## src/rtl/alu_pkg.sv

```systemverilog
// alu_pkg
//   Shared definitions for the issue stage and the downstream ALU:
//   opcode encoding, default datapath width and a small opcode helper.
package alu_pkg;

    localparam int DATA_WIDTH_DEF = 16;

    typedef enum logic [2:0] {
        OC_ADD = 3'b000,
        OC_SUB = 3'b001,
        OC_MUL = 3'b010,
        OC_DIV = 3'b011,
        OC_NOT = 3'b100,
        OC_XOR = 3'b101,
        OC_OR  = 3'b110,
        OC_AND = 3'b111
    } oc_e;

    // True when the opcode is a divide; the issue stage uses this to spot
    // divide-by-zero without knowing anything else about the ALU.
    function automatic logic oc_is_div(input logic [2:0] oc);
        return oc == OC_DIV;
    endfunction

endpackage

```

## src/rtl/reg_file.sv

```systemverilog
// reg_file
//   Register file with two asynchronous read ports and two synchronous
//   write ports. Write port A has priority over write port B when both
//   target the same entry. Indices >= REG_COUNT read as 0 and are not
//   written. Synchronous active-high reset clears every entry.
// Ports:
//   clk, rst                     clock, synchronous reset
//   rd0_idx/rd0_data             read port 0
//   rd1_idx/rd1_data             read port 1
//   wa_en/wa_idx/wa_data         write port A (high priority)
//   wb_en/wb_idx/wb_data         write port B (low priority)
module reg_file #(
    parameter int DATA_WIDTH = 16,
    parameter int REG_COUNT  = 8,
    parameter int IDX_W      = 3
) (
    input  logic                  clk,
    input  logic                  rst,
    input  logic [IDX_W-1:0]      rd0_idx,
    output logic [DATA_WIDTH-1:0] rd0_data,
    input  logic [IDX_W-1:0]      rd1_idx,
    output logic [DATA_WIDTH-1:0] rd1_data,
    input  logic                  wa_en,
    input  logic [IDX_W-1:0]      wa_idx,
    input  logic [DATA_WIDTH-1:0] wa_data,
    input  logic                  wb_en,
    input  logic [IDX_W-1:0]      wb_idx,
    input  logic [DATA_WIDTH-1:0] wb_data
);

    logic [DATA_WIDTH-1:0] mem_q [REG_COUNT];
    logic [DATA_WIDTH-1:0] mem_d [REG_COUNT];

    function automatic logic in_range(input logic [IDX_W-1:0] idx);
        return int'(idx) < REG_COUNT;
    endfunction

    always_comb begin
        rd0_data = in_range(rd0_idx) ? mem_q[rd0_idx] : '0;
        rd1_data = in_range(rd1_idx) ? mem_q[rd1_idx] : '0;
    end

    // Port B is applied first so that port A overrides it on a collision.
    always_comb begin
        mem_d = mem_q;
        if (wb_en && in_range(wb_idx)) mem_d[wb_idx] = wb_data;
        if (wa_en && in_range(wa_idx)) mem_d[wa_idx] = wa_data;
    end

    always_ff @(posedge clk) begin
        if (rst) begin
            for (int i = 0; i < REG_COUNT; i++) mem_q[i] <= '0;
        end else begin
            mem_q <= mem_d;
        end
    end

endmodule

```

## src/rtl/alu_issue.sv

```systemverilog
// alu_issue
//   Two-stage issue front end for an external combinational ALU.
//   IS (issue) holds the operation being evaluated; its contents drive
//   oc/a/b and the ALU answers on f. RS (result) holds the completed result
//   until the consumer takes it. A result is written back to the register
//   file when it moves from IS to RS, and is forwarded to a new request that
//   reads the register being produced.
// Ports:
//   clk, rst                        clock, synchronous active-high reset
//   in_valid/in_ready               request handshake
//   in_oc, in_dst, in_src1, in_src2 opcode and register indices
//   in_imm_en, in_imm               immediate replaces source 2
//   wr_en, wr_idx, wr_data          external register load port
//   oc, a, b / f                    external ALU operands / result
//   res_valid/res_ready             result handshake
//   res_data, res_dst, res_div0     result payload
module alu_issue
    import alu_pkg::*;
#(
    parameter int  DATA_WIDTH = DATA_WIDTH_DEF,
    parameter int  REG_COUNT  = 8,
    localparam int IDX_W      = (REG_COUNT > 1) ? $clog2(REG_COUNT) : 1
) (
    input  logic                  clk,
    input  logic                  rst,
    input  logic                  in_valid,
    output logic                  in_ready,
    input  logic [2:0]            in_oc,
    input  logic [IDX_W-1:0]      in_dst,
    input  logic [IDX_W-1:0]      in_src1,
    input  logic [IDX_W-1:0]      in_src2,
    input  logic                  in_imm_en,
    input  logic [DATA_WIDTH-1:0] in_imm,
    input  logic                  wr_en,
    input  logic [IDX_W-1:0]      wr_idx,
    input  logic [DATA_WIDTH-1:0] wr_data,
    output logic [2:0]            oc,
    output logic [DATA_WIDTH-1:0] a,
    output logic [DATA_WIDTH-1:0] b,
    input  logic [DATA_WIDTH-1:0] f,
    output logic                  res_valid,
    input  logic                  res_ready,
    output logic [DATA_WIDTH-1:0] res_data,
    output logic [IDX_W-1:0]      res_dst,
    output logic                  res_div0
);

    logic                  is_valid_q, is_valid_d;
    logic [2:0]            is_oc_q,    is_oc_d;
    logic [DATA_WIDTH-1:0] is_a_q,     is_a_d;
    logic [DATA_WIDTH-1:0] is_b_q,     is_b_d;
    logic [IDX_W-1:0]      is_dst_q,   is_dst_d;

    logic                  rs_valid_q, rs_valid_d;
    logic [DATA_WIDTH-1:0] rs_data_q,  rs_data_d;
    logic [IDX_W-1:0]      rs_dst_q,   rs_dst_d;
    logic                  rs_div0_q,  rs_div0_d;

    logic                  is_move;
    logic                  accept;
    logic                  div0;
    logic [DATA_WIDTH-1:0] f_wb;
    logic [DATA_WIDTH-1:0] rf_rd1, rf_rd2;
    logic [DATA_WIDTH-1:0] op_a, op_b;

    // The external write port is deliberately not forwarded: a request
    // reading wr_idx in the same cycle sees the value before the load.
    reg_file #(
        .DATA_WIDTH (DATA_WIDTH),
        .REG_COUNT  (REG_COUNT),
        .IDX_W      (IDX_W)
    ) u_rf (
        .clk      (clk),
        .rst      (rst),
        .rd0_idx  (in_src1),
        .rd0_data (rf_rd1),
        .rd1_idx  (in_src2),
        .rd1_data (rf_rd2),
        .wa_en    (is_move),
        .wa_idx   (is_dst_q),
        .wa_data  (f_wb),
        .wb_en    (wr_en),
        .wb_idx   (wr_idx),
        .wb_data  (wr_data)
    );

    always_comb begin
        is_move  = is_valid_q && (!rs_valid_q || res_ready);
        in_ready = !is_valid_q || is_move;
        accept   = in_valid && in_ready;

        // Divide by zero is decided here rather than trusting the ALU, so
        // the written-back and forwarded value is the corrected one.
        div0 = is_valid_q && oc_is_div(is_oc_q) && (is_b_q == '0);
        f_wb = div0 ? '1 : f;

        // The IS result is not in the register file yet; forward it.
        op_a = (is_valid_q && (in_src1 == is_dst_q)) ? f_wb : rf_rd1;
        if (in_imm_en)
            op_b = in_imm;
        else if (is_valid_q && (in_src2 == is_dst_q))
            op_b = f_wb;
        else
            op_b = rf_rd2;
    end

    always_comb begin
        is_valid_d = is_valid_q;
        is_oc_d    = is_oc_q;
        is_a_d     = is_a_q;
        is_b_d     = is_b_q;
        is_dst_d   = is_dst_q;
        if (accept) begin
            is_valid_d = 1'b1;
            is_oc_d    = in_oc;
            is_a_d     = op_a;
            is_b_d     = op_b;
            is_dst_d   = in_dst;
        end else if (is_move) begin
            // Emptied IS is zeroed so the ALU operand outputs read 0.
            is_valid_d = 1'b0;
            is_oc_d    = '0;
            is_a_d     = '0;
            is_b_d     = '0;
            is_dst_d   = '0;
        end
    end

    always_comb begin
        rs_valid_d = rs_valid_q;
        rs_data_d  = rs_data_q;
        rs_dst_d   = rs_dst_q;
        rs_div0_d  = rs_div0_q;
        if (is_move) begin
            rs_valid_d = 1'b1;
            rs_data_d  = f_wb;
            rs_dst_d   = is_dst_q;
            rs_div0_d  = div0;
        end else if (res_ready) begin
            rs_valid_d = 1'b0;
        end
    end

    always_ff @(posedge clk) begin
        if (rst) begin
            is_valid_q <= 1'b0;
            is_oc_q    <= '0;
            is_a_q     <= '0;
            is_b_q     <= '0;
            is_dst_q   <= '0;
            rs_valid_q <= 1'b0;
            rs_data_q  <= '0;
            rs_dst_q   <= '0;
            rs_div0_q  <= 1'b0;
        end else begin
            is_valid_q <= is_valid_d;
            is_oc_q    <= is_oc_d;
            is_a_q     <= is_a_d;
            is_b_q     <= is_b_d;
            is_dst_q   <= is_dst_d;
            rs_valid_q <= rs_valid_d;
            rs_data_q  <= rs_data_d;
            rs_dst_q   <= rs_dst_d;
            rs_div0_q  <= rs_div0_d;
        end
    end

    always_comb begin
        oc        = is_oc_q;
        a         = is_a_q;
        b         = is_b_q;
        res_valid = rs_valid_q;
        res_data  = rs_data_q;
        res_dst   = rs_dst_q;
        res_div0  = rs_div0_q;
    end

endmodule

```

## config.mk

```make
export PLATFORM = asap7
export DESIGN_NAME = alu_issue
export DESIGN_NICKNAME = d
export VERILOG_FILES = /design/src/rtl/alu_pkg.sv /design/src/rtl/reg_file.sv /design/src/rtl/alu_issue.sv
export SDC_FILE = /design/constraint.sdc
export NUM_CORES = 1
export LEC_CHECK = 0
export ABC_AREA = 1
export BUFFER_PORTS_ARGS = -buffer_cell BUFx2_ASAP7_75t_R
export CAP_MARGIN = 20
export CORE_ASPECT_RATIO = 1.1
export CORE_UTILIZATION = 62
export CORNER = TC
export CTS_CLUSTER_DIAMETER = 50
export DETAILED_ROUTE_END_ITERATION = 12
export HOLD_SLACK_MARGIN = 10.0
export PLACE_DENSITY = 0.84
export SLEW_MARGIN = 20
export SYNTH_ARGS = -nofsm -noshare
export SYNTH_HDL_FRONTEND = slang
export SYNTH_HIERARCHICAL = 1
export SYNTH_MINIMUM_KEEP_SIZE = 0
export SYNTH_SLANG_ARGS = --single-unit
```

## constraint.sdc

```tcl
# times in ps, capacitances in fF
create_clock -name clk -period 515 [get_ports clk]
set_clock_uncertainty 20 [all_clocks]
set_input_delay 77.25 -clock clk [delete_from_list [all_inputs] [get_ports clk]]
set_output_delay 77.25 -clock clk [all_outputs]
set_load 0.5 [all_outputs]
```

**After elaboration in Yosys (flattened, before gate mapping)**

Index checks and enable logic that the tools add are counted.

- $lt $le $gt $ge: 6
- Eq/ne operators: 3
- Multiplexer cells: 28
- Bitwise operators: 4
- Reduce and logical (&&, ||, !) cells: 15

Operators with widths:

| kind | count |
|---|---|
| bitwise mux 128 bit | 2 |
| 2-to-1 mux 128 bit | 2 |
| 2-to-1 mux 16 bit | 13 |
| binary-select mux 16 bit (select 3 bit) | 2 |
| demux 16 bit (select 3 bit) | 2 |
| greater-or-equal comparator 4 bit, second input constant | 4 |
| logical NOT 16 bit | 1 |
| inverter 3 -> 4 bit | 4 |
| 2-to-1 mux 3 bit | 3 |
| logical AND 1 bit | 8 |
| < comparator 4 x 1 -> 1 bit, second input constant | 2 |
| equality test 3 bit | 2 |
| 2-to-1 mux 1 bit | 4 |
| nonzero test 2 bit | 2 |
| equality test 3 x 2 -> 1 bit, second input constant | 1 |
| logical NOT 1 bit | 2 |
| logical OR 1 bit | 2 |

- Register bits after elaboration: 188
- Input port bits: 69
- Word-level logic and storage cells: 73

**Depth between registers and ports, before layout**

Gate-level depths: netlist (run 1).

- Word-level depth: 9
- Mapped depth: 13

**Hierarchy**

The synthesis (run 1) kept the hierarchy.

By module, submodules not included:

| module | times used | cells each | area each (um^2) |
|---|---|---|---|
| reg_file | 1 | 1497 | 182.892 |
| alu_issue | 1 | 467 | 54.675 |

**Least setup slack after synthesis (run 1)**

Ideal clock, no wire load.

- Path kind: input port to flip-flop
- From: in res_ready
- To: reg u_rf/mem_q[106] (netlist name)
- Library setup time: 20.1 ps
- Arrival time: 339.6 ps
- Data required time: 474.9 ps
- Path slack: 135.3 ps
- Stages: 13
- Path through: INVx1 AO21x1 INVx1 BUFx3 NAND2x1 BUFx3 INVx2 NAND2x2 NAND2x2 INVx4 BUFx12f NOR2x2 NOR2x2

- Longest elaborated chain between the ends: 3

RTL lines:

| item | line | source |
|---|---|---|
| start, declared | alu_issue.sv:42 | `input logic res_ready,` |
| logical OR 1 bit | alu_issue.sv:88 | `is_move = is_valid_q && (!rs_valid_q \|\| res_ready);` |
| logical AND 1 bit | alu_issue.sv:88 |  |
| via is_move | alu_issue.sv:59 | `logic is_move;` |
| 2-to-1 mux 128 bit | reg_file.sv:47 | `if (wa_en && in_range(wa_idx)) mem_d[wa_idx] = wa_data;` |
| end signal, assigned | reg_file.sv:54 | `mem_q <= mem_d;` |
| end, declared | reg_file.sv:31 | `logic [DATA_WIDTH-1:0] mem_q [REG_COUNT];` |

The timed path passes the listed nets, and every way through them passes these cells.
A chain may end at the register's enable or synchronous reset.

**Worst setup path after layout (run 1)**

- From: reg is_dst_q[1]
- To: reg u_rf/mem_q[44] (netlist name)

- Longest elaborated chain between the ends: 7
- Elaborated cells on any way between the ends: 8
- Classes of those cells: order compare: 2; mux: 4; bitwise: 1; reduce/logical: 1

RTL lines:

| item | line | source |
|---|---|---|
| start, declared | alu_issue.sv:52 | `logic [IDX_W-1:0] is_dst_q, is_dst_d;` |
| start signal, assigned | alu_issue.sv:160 | `is_dst_q <= is_dst_d;` |
| inverter 3 -> 4 bit (implied by the code) (*) | reg_file.sv:47 |  |
| greater-or-equal comparator 4 bit (implied by the code) / < comparator 4 x 1 -> 1 bit (equally long branches) | reg_file.sv:47 |  |
| logical AND 1 bit (implied by the code) | reg_file.sv:47 |  |
| 2-to-1 mux 16 bit (implied by the code) | reg_file.sv:47 |  |
| demux 16 bit (select 3 bit) (*) | reg_file.sv:47 |  |
| bitwise mux 128 bit (*) | reg_file.sv:47 |  |
| 2-to-1 mux 128 bit (*) | reg_file.sv:47 |  |

Every way passes the cells marked *; elsewhere a longest branch is shown, timed or not.

==> flow_summary.toml, run 1 <==
[status]
status = "finished, final reports clean"

[synth]
synth_cells = 1964
synth_most_common_cell = "INVx1"
synth_nets = 2033
yosysTopAreaCell = "DFFHQNx1"
synth_compound_area_share_pct = 34.9
synth_comb_area_leader = "compound AO/OA/AOI/OAI gates"
synth_commonest_cells = "INVx1, OAI21x1, AOI21x1"
ys_warn_count = 33
syn-cell-area_um2 = 238
synthFlopType = "DFFHQNx1"
async_flop_share_pct = 0
synth-simple-area-share_pct = 31.0
synth_xor_area_share_pct = 0.282
syn_avg_cell_area_um2 = 0.121
ys_ff_latch = 188
synth_top_area_share_pct = 23.1
yosysSeqAreaShare_pct = 23.1
yosys-top-cells-area = "DFFHQNx1, OAI21x1, AOI21x1"
synth_fa_ha_area_share_pct = 0
yosysUniqueCellTypes = 30

[worst_setup_path]
crit_required_ps = 566
cp_max_fo = 16
timing.rr.end = "u_rf/mem_q[44]"
rrSetupSlack_ps = 49
reg2reg_from = "is_dst_q[1]"
startpoint_type = "flop"
path_class = "flop to flop"
arrival_ps = 517
reg2reg_depth = 7
cp-end-kind = "flop"

[clock_network]
cts_root_buf = "BUFx4"
tritoncts = "done"
clk_latency_ps = 91
clock_sinks = 188
cts_buffer_depth = 2
cts_resized = 0
clkSlewWorstSetupHoldPaths_ps = 21
cts_made_buffers = 17
htree_levels = 4
postCtsSetupBuffers = 0

[floorplanning]
coreArea_um2 = 377
start_util_pct = 63.0
die-area_um2 = 466
rows = 75
die_x_um = 20.7
die_h_um = 22.5
io_pins = 126

[run]
drv_cap = 0

[pwr]
p_clk_share_pct = 33.2
power.switching_mw = 0.443
p_int_mw = 0.751
p_seq_share_pct = 39.9
p_per_area_mw_per_mm2 = 4710
leakagePower_nw = 198
ir_drop_uv = 2620
p_comb_share_pct = 26.9
swShare_pct = 37.1

[drt]
detail-route-antenna-nets = 0
route.m4.wl_um = 965
drt-pass1-iter-count = 4
wl_per_cell_um = 2.96
vias_per_cell = 8.38
drt_iter0_drc = 279
vias = 18400
wl_m3_mm = 3.24
finalWirelength_mm = 6.50
wl_m2_mm = 2.14
drc = 0

[placed_design]
finalWeightedCongestion = 0.623
port_buffers = 125
dp_hpwl_mm = 4.52
placed_area_um2 = 244
dpl_worst_slack_ps = 49.9

[global_route]
grt_pass1_vias = 16100
busiest_layer = "M2"
grtUsagem2_pct = 38.1
grt_max_degree = 65
grt_pass1_wl_mm = 9.62
use_m3_pct = 35.0
grt_overflow = 0
grt.total_usage_pct = 16.7
use_m4_pct = 4.73

[sta]
hold_viol_final = 0
whs_ps = 14.1
setup_violations = 0
period_share_pct = 90.6
post-route-min-period_ps = 466
tightest_slew_ps = 244
layout_setup_ws_ps = 48.6
relSlewSlack_pct = 23.8
tns_ps = 0
rsz0062_at_grt = "no"
slew_viol_final = 0
fmaxAchievable_mhz = 2140

[cells_and_area]
diodes = 0
finalNetCount = 2098
postLayoutCellArea_um2 = 253
drive_gt1_share_pct = 25.2
n_fill_cell = 1832
syn2layout_area_growth_pct = 6.63
final_util_pct = 67.1

[worst_hold_path]
holdPathEnd = "u_rf/mem_q[112]"
hold_start = "wr_data[0]"
hold_depth = 5
hold_class = "input port to flop"
[state kept, by name, summed over array words and instances, names as in the netlist]
register    cells
oc              3
is_valid_q      1
res_dst         3
res_data       16
u_rf/mem_q    128
a              16
res_div0        1
b              16
is_dst_q        3
res_valid       1
[how the worst max path moves through the flow]
| stage | from | endpoint | slack, ps | cells after the start |
|---|---|---|---|---|
| 2_1_floorplan | res_ready | u_rf/mem_q[106] | 135 | 13 |
| 3_3_place_gp | res_ready | u_rf/mem_q[30] | 57 | 10 |
| 5_1_grt | is_valid_q | u_rf/mem_q[27] | 46 | 8 |
| 3_5_place_dp | res_ready | u_rf/mem_q[23] | 50 | 10 |
| 4_1_cts | is_valid_q | u_rf/mem_q[23] | 64 | 8 |
| 6_report | is_dst_q[1] | u_rf/mem_q[44] | 49 | 7 |
[layout make-up]
cell class	count	area (um2)	area share [%]
clock inverters	14	3.82	1.51
inverters	276	12.3	4.87
flip-flops and latches	188	54.8	21.6
multi-input cells	1338	157	62.1
clock buffers	18	3.81	1.50
repair buffers	208	16.9	6.68
well taps	150	4.37	1.73
[worst max-delay path: stages, from the launching register on]
cell      delay (ps)
DFFHQNx1          66
INVx1             61
INVx1             48
NAND2x2           70
NOR2x1            55
INVx2             69
AOI21x1           27
AOI21x1           16
[power by group through the flow]
stage          logic (mW)  clock network, mW  registers (mW)
3_3_place_gp        0.308                  0           0.493
3_5_place_dp        0.311                  0           0.493
6_report            0.321              0.396           0.477
5_1_grt             0.331              0.406           0.477
2_1_floorplan       0.259                  0           0.490
4_1_cts             0.316              0.394           0.477
[stage by stage]
stage                     power, mW  cells
after global routing           1.21   2192
after global placement        0.801   2132
after floorplan               0.749   1964
after CTS                      1.19   2192
after detailed placement      0.805   2132
final                          1.19   2192
[routing by layer]
layer,share of wire [%],vias up
M7,0,-
M6,0.031,0
M5,2.4,2
M4,15,127
M3,50,1727
M2,33,9959
M1,-,6550
[cells by family (layout without fill, tap and decap cells)]
kind of cell              count (synthesis)  after routing
AOI/OAI and AO/OA                       657            657
and+or+nand+nor                         677            677
DFF                                     188            188
xor gates and xnor gates                  4              4
buffers and inverters                   438            516
[layout by cell type, fill, tap and decap left out, types with 3 or more instances in the layout]
cell type    n
INVx1      264
OAI21x1    242
AOI21x1    208
DFFHQNx1   188
NAND2x1    171
BUFx2      152
AND2x2     141
NOR2x1     140
AOI211x1   128
NOR3x1      92
OA21x2      61
NAND3x1     60
BUFx3       42
NOR2x2      32
NAND2x2     21
BUFx10      19
OR3x1       16
AO21x1      11
BUFx6f      10
INVx2        8
AO22x1       6
CKINVDCx8    4
OR2x2        3
INVx6        3
[repair_timing]
item	CTS	global route
setup endpoints to repair	0	0
hold buffers	28	0
endpoints found under the hold margin	29	0
No activity file was read; power rests on OpenSTA's default activity.
==> run 2: changes to the inputs <==
Settings changed: BUFFER_PORTS_ARGS -buffer_cell BUFx2_ASAP7_75t_R to not set, CORE_UTILIZATION 62 to 65, DONT_BUFFER_PORTS set to 1, PLACE_DENSITY 0.84 to 0.85, SLEW_MARGIN 20 to 0.
==> run 2 against run 1 <==
Compared with the run above: via count down 2.4%; sequential power about the same; die area fell by 4.2%; count of clock-buffer cells in the layout is 1 higher; cell area shrank 2.0%; wire length barely moved; register-to-register slack got worse by 17 ps; non-clock buffer count shrank 55.
==> flow_summary.toml, run 2 (synthesis results as in run 1) <==
[worst_setup_path]
crit_top_cell = "AOI21x1"
path_class = "flop to flop"
crit_slowest_cell = "DFFHQNx1"
cp_cell_sequence = "AO21x1 > INVx1 > NAND2x1 > BUFx10 > NOR2x1 > INVx2 > AOI21x1 > AOI21x1"
arrival_ps = 534
cp-end-kind = "flop"
cp_max_fo = 63
reg2reg_depth = 8
startpoint_type = "flop"
crit_required_ps = 565
slowest_delay_ps = 79

[global_route]
grt_pass1_wl_mm = 9.58
grtUsagem2_pct = 37.0
grt.total_usage_pct = 17.6
use_m4_pct = 6.73
busiest_layer = "M3"
grt_overflow = 0
use_m3_pct = 37.2
grt_max_degree = 105
grt_pass1_vias = 16100

[drt]
drt-pass1-iter-count = 4
detail-route-antenna-nets = 0
drc = 0
vias_per_cell = 8.40
wl_per_cell_um = 3.05
drt_iter0_drc = 283
finalWirelength_mm = 6.50
vias = 17900

[pwr]
leakagePower_nw = 192
total_power_mw = 1.16
ir_drop_uv = 2880
p_per_area_mw_per_mm2 = 4670

[sta]
fmaxAchievable_mhz = 2070
slew_viol_final = 0
rsz0062_at_grt = "no"
hold_viol_final = 0
tightest_slew_ps = 214
whs_ps = 14.4
period_share_pct = 94.0
relSlewSlack_pct = 33.2
setup_violations = 0
post-route-min-period_ps = 484
tns_ps = 0

[floorplanning]
io_pins = 126
die_h_um = 22.1
die-area_um2 = 446
die_x_um = 20.2
rows = 73
start_util_pct = 66.2
coreArea_um2 = 359

[cells_and_area]
diodes = 0
n_fill_cell = 1633
final_util_pct = 69.2
finalNetCount = 2043
layout_common_cells = "INVx1, OAI21x1, AOI21x1"
finalNonFillerCells = 2133
largest_reg_flops = 128
syn2layout_area_growth_pct = 4.53
drive_gt1_share_pct = 23.1
top_register = "u_rf/mem_q"
layout_commonest_cell = "INVx1"

[worst_hold_path]
hold_class = "input port to flop"
hold_depth = 4

[clock_network]
htree_levels = 4
hold_buffers = 102
cts_buffer_depth = 2
cts_root_buf = "BUFx4"
clk_latency_ps = 90
tritoncts = "done"
clkSlewWorstSetupHoldPaths_ps = 20
postCtsSetupBuffers = 0
cts_made_buffers = 17
clock_sinks = 188

[run]
drv_cap = 0

[placed_design]
port_buffers = 0
finalWeightedCongestion = 0.633
dp_hpwl_mm = 4.31
placed_cells = 1990

[status]
status = "finished, final reports clean"
==> run 2: cell count changes in the layout (fill, tap and decap cells not counted), sizes merged <==
cell / change
BUF: -54
CKINVDC: -3
INV: +2
==> run 2: power breakdown <==
part           internal, mW  leakage (nW)  switching, mW
logic                 0.104           142          0.195
registers             0.460          41.8         0.0167
clock network         0.183          8.20          0.199
total                 0.747           192          0.411
==> run 2: critical path: cells and delay by family (launching register included) <==
kind / cells / cell delay [ps]
DFF: 1 / 79
AOI/OAI and AO/OA: 3 / 74
and+or+nand+nor: 2 / 97
buffers and inverters: 3 / 145
==> run 2: final timing paths <==
| path | startpoint | to | slack (ps) |
|---|---|---|---|
| setup / recovery | is_valid_q | u_rf/mem_q[44] | 31 |
| hold / removal | wr_data[7] | u_rf/mem_q[71] | 14 |
| setup reg to reg | is_valid_q | u_rf/mem_q[44] | 31 |
| hold reg to reg | res_div0 | res_div0 | 49 |
==> run 2: layout make-up <==
cell class	count	area [um2]	area share, %
flip-flops and latches	188	54.8	22.1
inverters	276	12.3	4.97
clock inverters	13	2.86	1.15
well taps	146	4.26	1.71
repair buffers	153	12.8	5.16
clock buffers	19	4.01	1.61
multi-input cells	1338	157	63.3
==> run 2: metal layers <==
metal	routed length (um)	part of all wire, %
M2	1980	30
M4	1070	16
M3	3250	50
M6	0	0
M5	193	3.0
M7	0	0
==> run 2: per-stage QoR <==
stage               setup slack [ps]  area [um2]
finish                          31.1         248
global route                    44.1         248
CTS                             70.1         247
detailed placement              71.4         233
global placement                74.1         233
floorplan                        135         238
==> run 3: changes to the inputs <==
Settings changed: RECOVER_POWER set to 100.
==> run 3 against run 2 <==
Compared with the run above: the flow now finishes with violations (max-slew violations); wire length hardly changed; global-route usage did not move; critical path depth grew 1; fmax decreased by 1.3%; hold slack improved by 0.17 ps; die area is the same; setup slack lost 6.5 ps; sequential power hardly changed; largest power group unchanged; non-clock buffer count stayed put; sequential share of layout area up 0.10 points; utilization down 0.33 points; count of clock-buffer cells in the layout did not move.
==> flow_summary.toml, run 3 (synthesis results as in run 1) <==
[sta]
post-route-min-period_ps = 490
hold_viol_final = 0
whs_ps = 14.6
slew_viol_final = 39
relSlewSlack_pct = -22.1
layout_setup_ws_ps = 24.6
fmaxAchievable_mhz = 2040
period_share_pct = 95.2
rsz0062_at_grt = "no"
setup_violations = 0
tightest_slew_ps = 391
tns_ps = 0

[placed_design]
port_buffers = 0
placed_area_um2 = 233
dp_hpwl_mm = 4.31
dpl_worst_slack_ps = 71.4
finalWeightedCongestion = 0.633

[cells_and_area]
diodes = 0
drive_gt1_share_pct = 22.1
syn2layout_area_growth_pct = 4.04
top_register = "u_rf/mem_q"
largest_reg_flops = 128
finalNetCount = 2043
layout_common_cells = "INVx1, OAI21x1, AOI21x1"
layout_commonest_cell = "INVx1"
postLayoutCellArea_um2 = 247
n_fill_cell = 1658

[global_route]
grt.total_usage_pct = 17.6
grt_pass1_wl_mm = 9.58
grt_max_degree = 105
grt_pass1_vias = 16100
grt_overflow = 0

[floorplanning]
io_pins = 126
start_util_pct = 66.2
rows = 73
die_x_um = 20.2
die-area_um2 = 446
die_h_um = 22.1
coreArea_um2 = 359

[drt]
drt_iter0_drc = 288
vias_per_cell = 8.35
vias = 17800
wl_per_cell_um = 3.04
finalWirelength_mm = 6.49
route.m4.wl_mm = 1.05
drt-pass1-iter-count = 6
wl_m2_mm = 1.99
drc = 0
detail-route-antenna-nets = 0
wl_m3_mm = 3.27

[worst_setup_path]
crit_slowest_cell = "INVx2"
crit_required_ps = 570
startpoint_type = "flop"
cp_cell_sequence = "AO21x1 > INVx1 > NAND2x1 > INVx2 > NAND2x2 > NAND2x2 > INVx2 > NOR2x1 > NOR2x1"
slowest_delay_ps = 89
path_class = "flop to flop"
arrival_ps = 545
cp_max_fo = 18
cp-end-kind = "flop"

[clock_network]
clkSlewWorstSetupHoldPaths_ps = 20
cts_root_buf = "BUFx4"
cts_made_buffers = 17
tritoncts = "done"
postCtsSetupBuffers = 0
clk_latency_ps = 90
htree_levels = 4
cts_buffer_depth = 2
clock_sinks = 188

[status]
status = "complete, but fails checks"
violations = "max-slew violations"

[pwr]
p_per_area_mw_per_mm2 = 4680
ir_drop_uv = 2880
total_power_mw = 1.16
leakagePower_nw = 190

[run]
drv_cap = 0

[worst_hold_path]
hold_class = "input port to flop"
==> run 3: worst max-delay path, delay by kind of cell (launching register included) <==
kind | cells | cell delay (ps)
compound gates | 1 | 31
buf+inv | 3 | 133
flops | 1 | 77
simple gates | 5 | 201
==> run 3: worst paths after layout <==
kind	slack [ps]	startpoint	endpoint	depth (start not counted)
worst max register to register	25	is_valid_q	u_rf/mem_q[98]	9
worst min register to register	49	res_div0	res_div0	2
worst max-delay path	25	is_valid_q	u_rf/mem_q[98]	9
worst min-delay path	15	wr_data[7]	u_rf/mem_q[71]	4
==> run 3: metal layers <==
| metal | track usage [%] | part of all wire [%] |
|---|---|---|
| M4 | 6.73 | 16 |
| M2 | 37.0 | 31 |
| M5 | 4.18 | 2.8 |
| M6 | 0 | 0.031 |
| M7 | 0 | 0 |
| M3 | 37.2 | 50 |
==> run 3: cell type report <==
| type | count | area (um2) | share of cell area [%] |
|---|---|---|---|
| clock inverter | 13 | 2.86 | 1.16 |
| inverter | 276 | 12.3 | 4.97 |
| tap | 146 | 4.26 | 1.72 |
| timing repair buffer | 153 | 12.7 | 5.15 |
| sequential | 188 | 54.8 | 22.2 |
| clock buffer | 19 | 4.01 | 1.62 |
| multi-input combinational | 1338 | 156 | 63.2 |
==> run 3: repair_timing <==
item,in CTS,in global routing
setup endpoints to repair,0,0
hold endpoints to repair,170,43
hold buffers,102,8
==> run 3: power by group <==
group / total (mW) / switching, mW / internal [mW]
Clock: 0.384 / 0.200 / 0.183
Combinational: 0.297 / 0.194 / 0.103
Sequential: 0.477 / 0.0167 / 0.460
==> run 3: stage by stage <==
| step | utilization (%) | instances |
|---|---|---|
| 3_5_place_dp | 64.9 | 1990 |
| 6_report | 68.9 | 2133 |
| 3_3_place_gp | 64.9 | 1990 |
| 4_1_cts | 68.9 | 2124 |
| 5_1_grt | 68.9 | 2133 |
| 2_1_floorplan | - | 1964 |
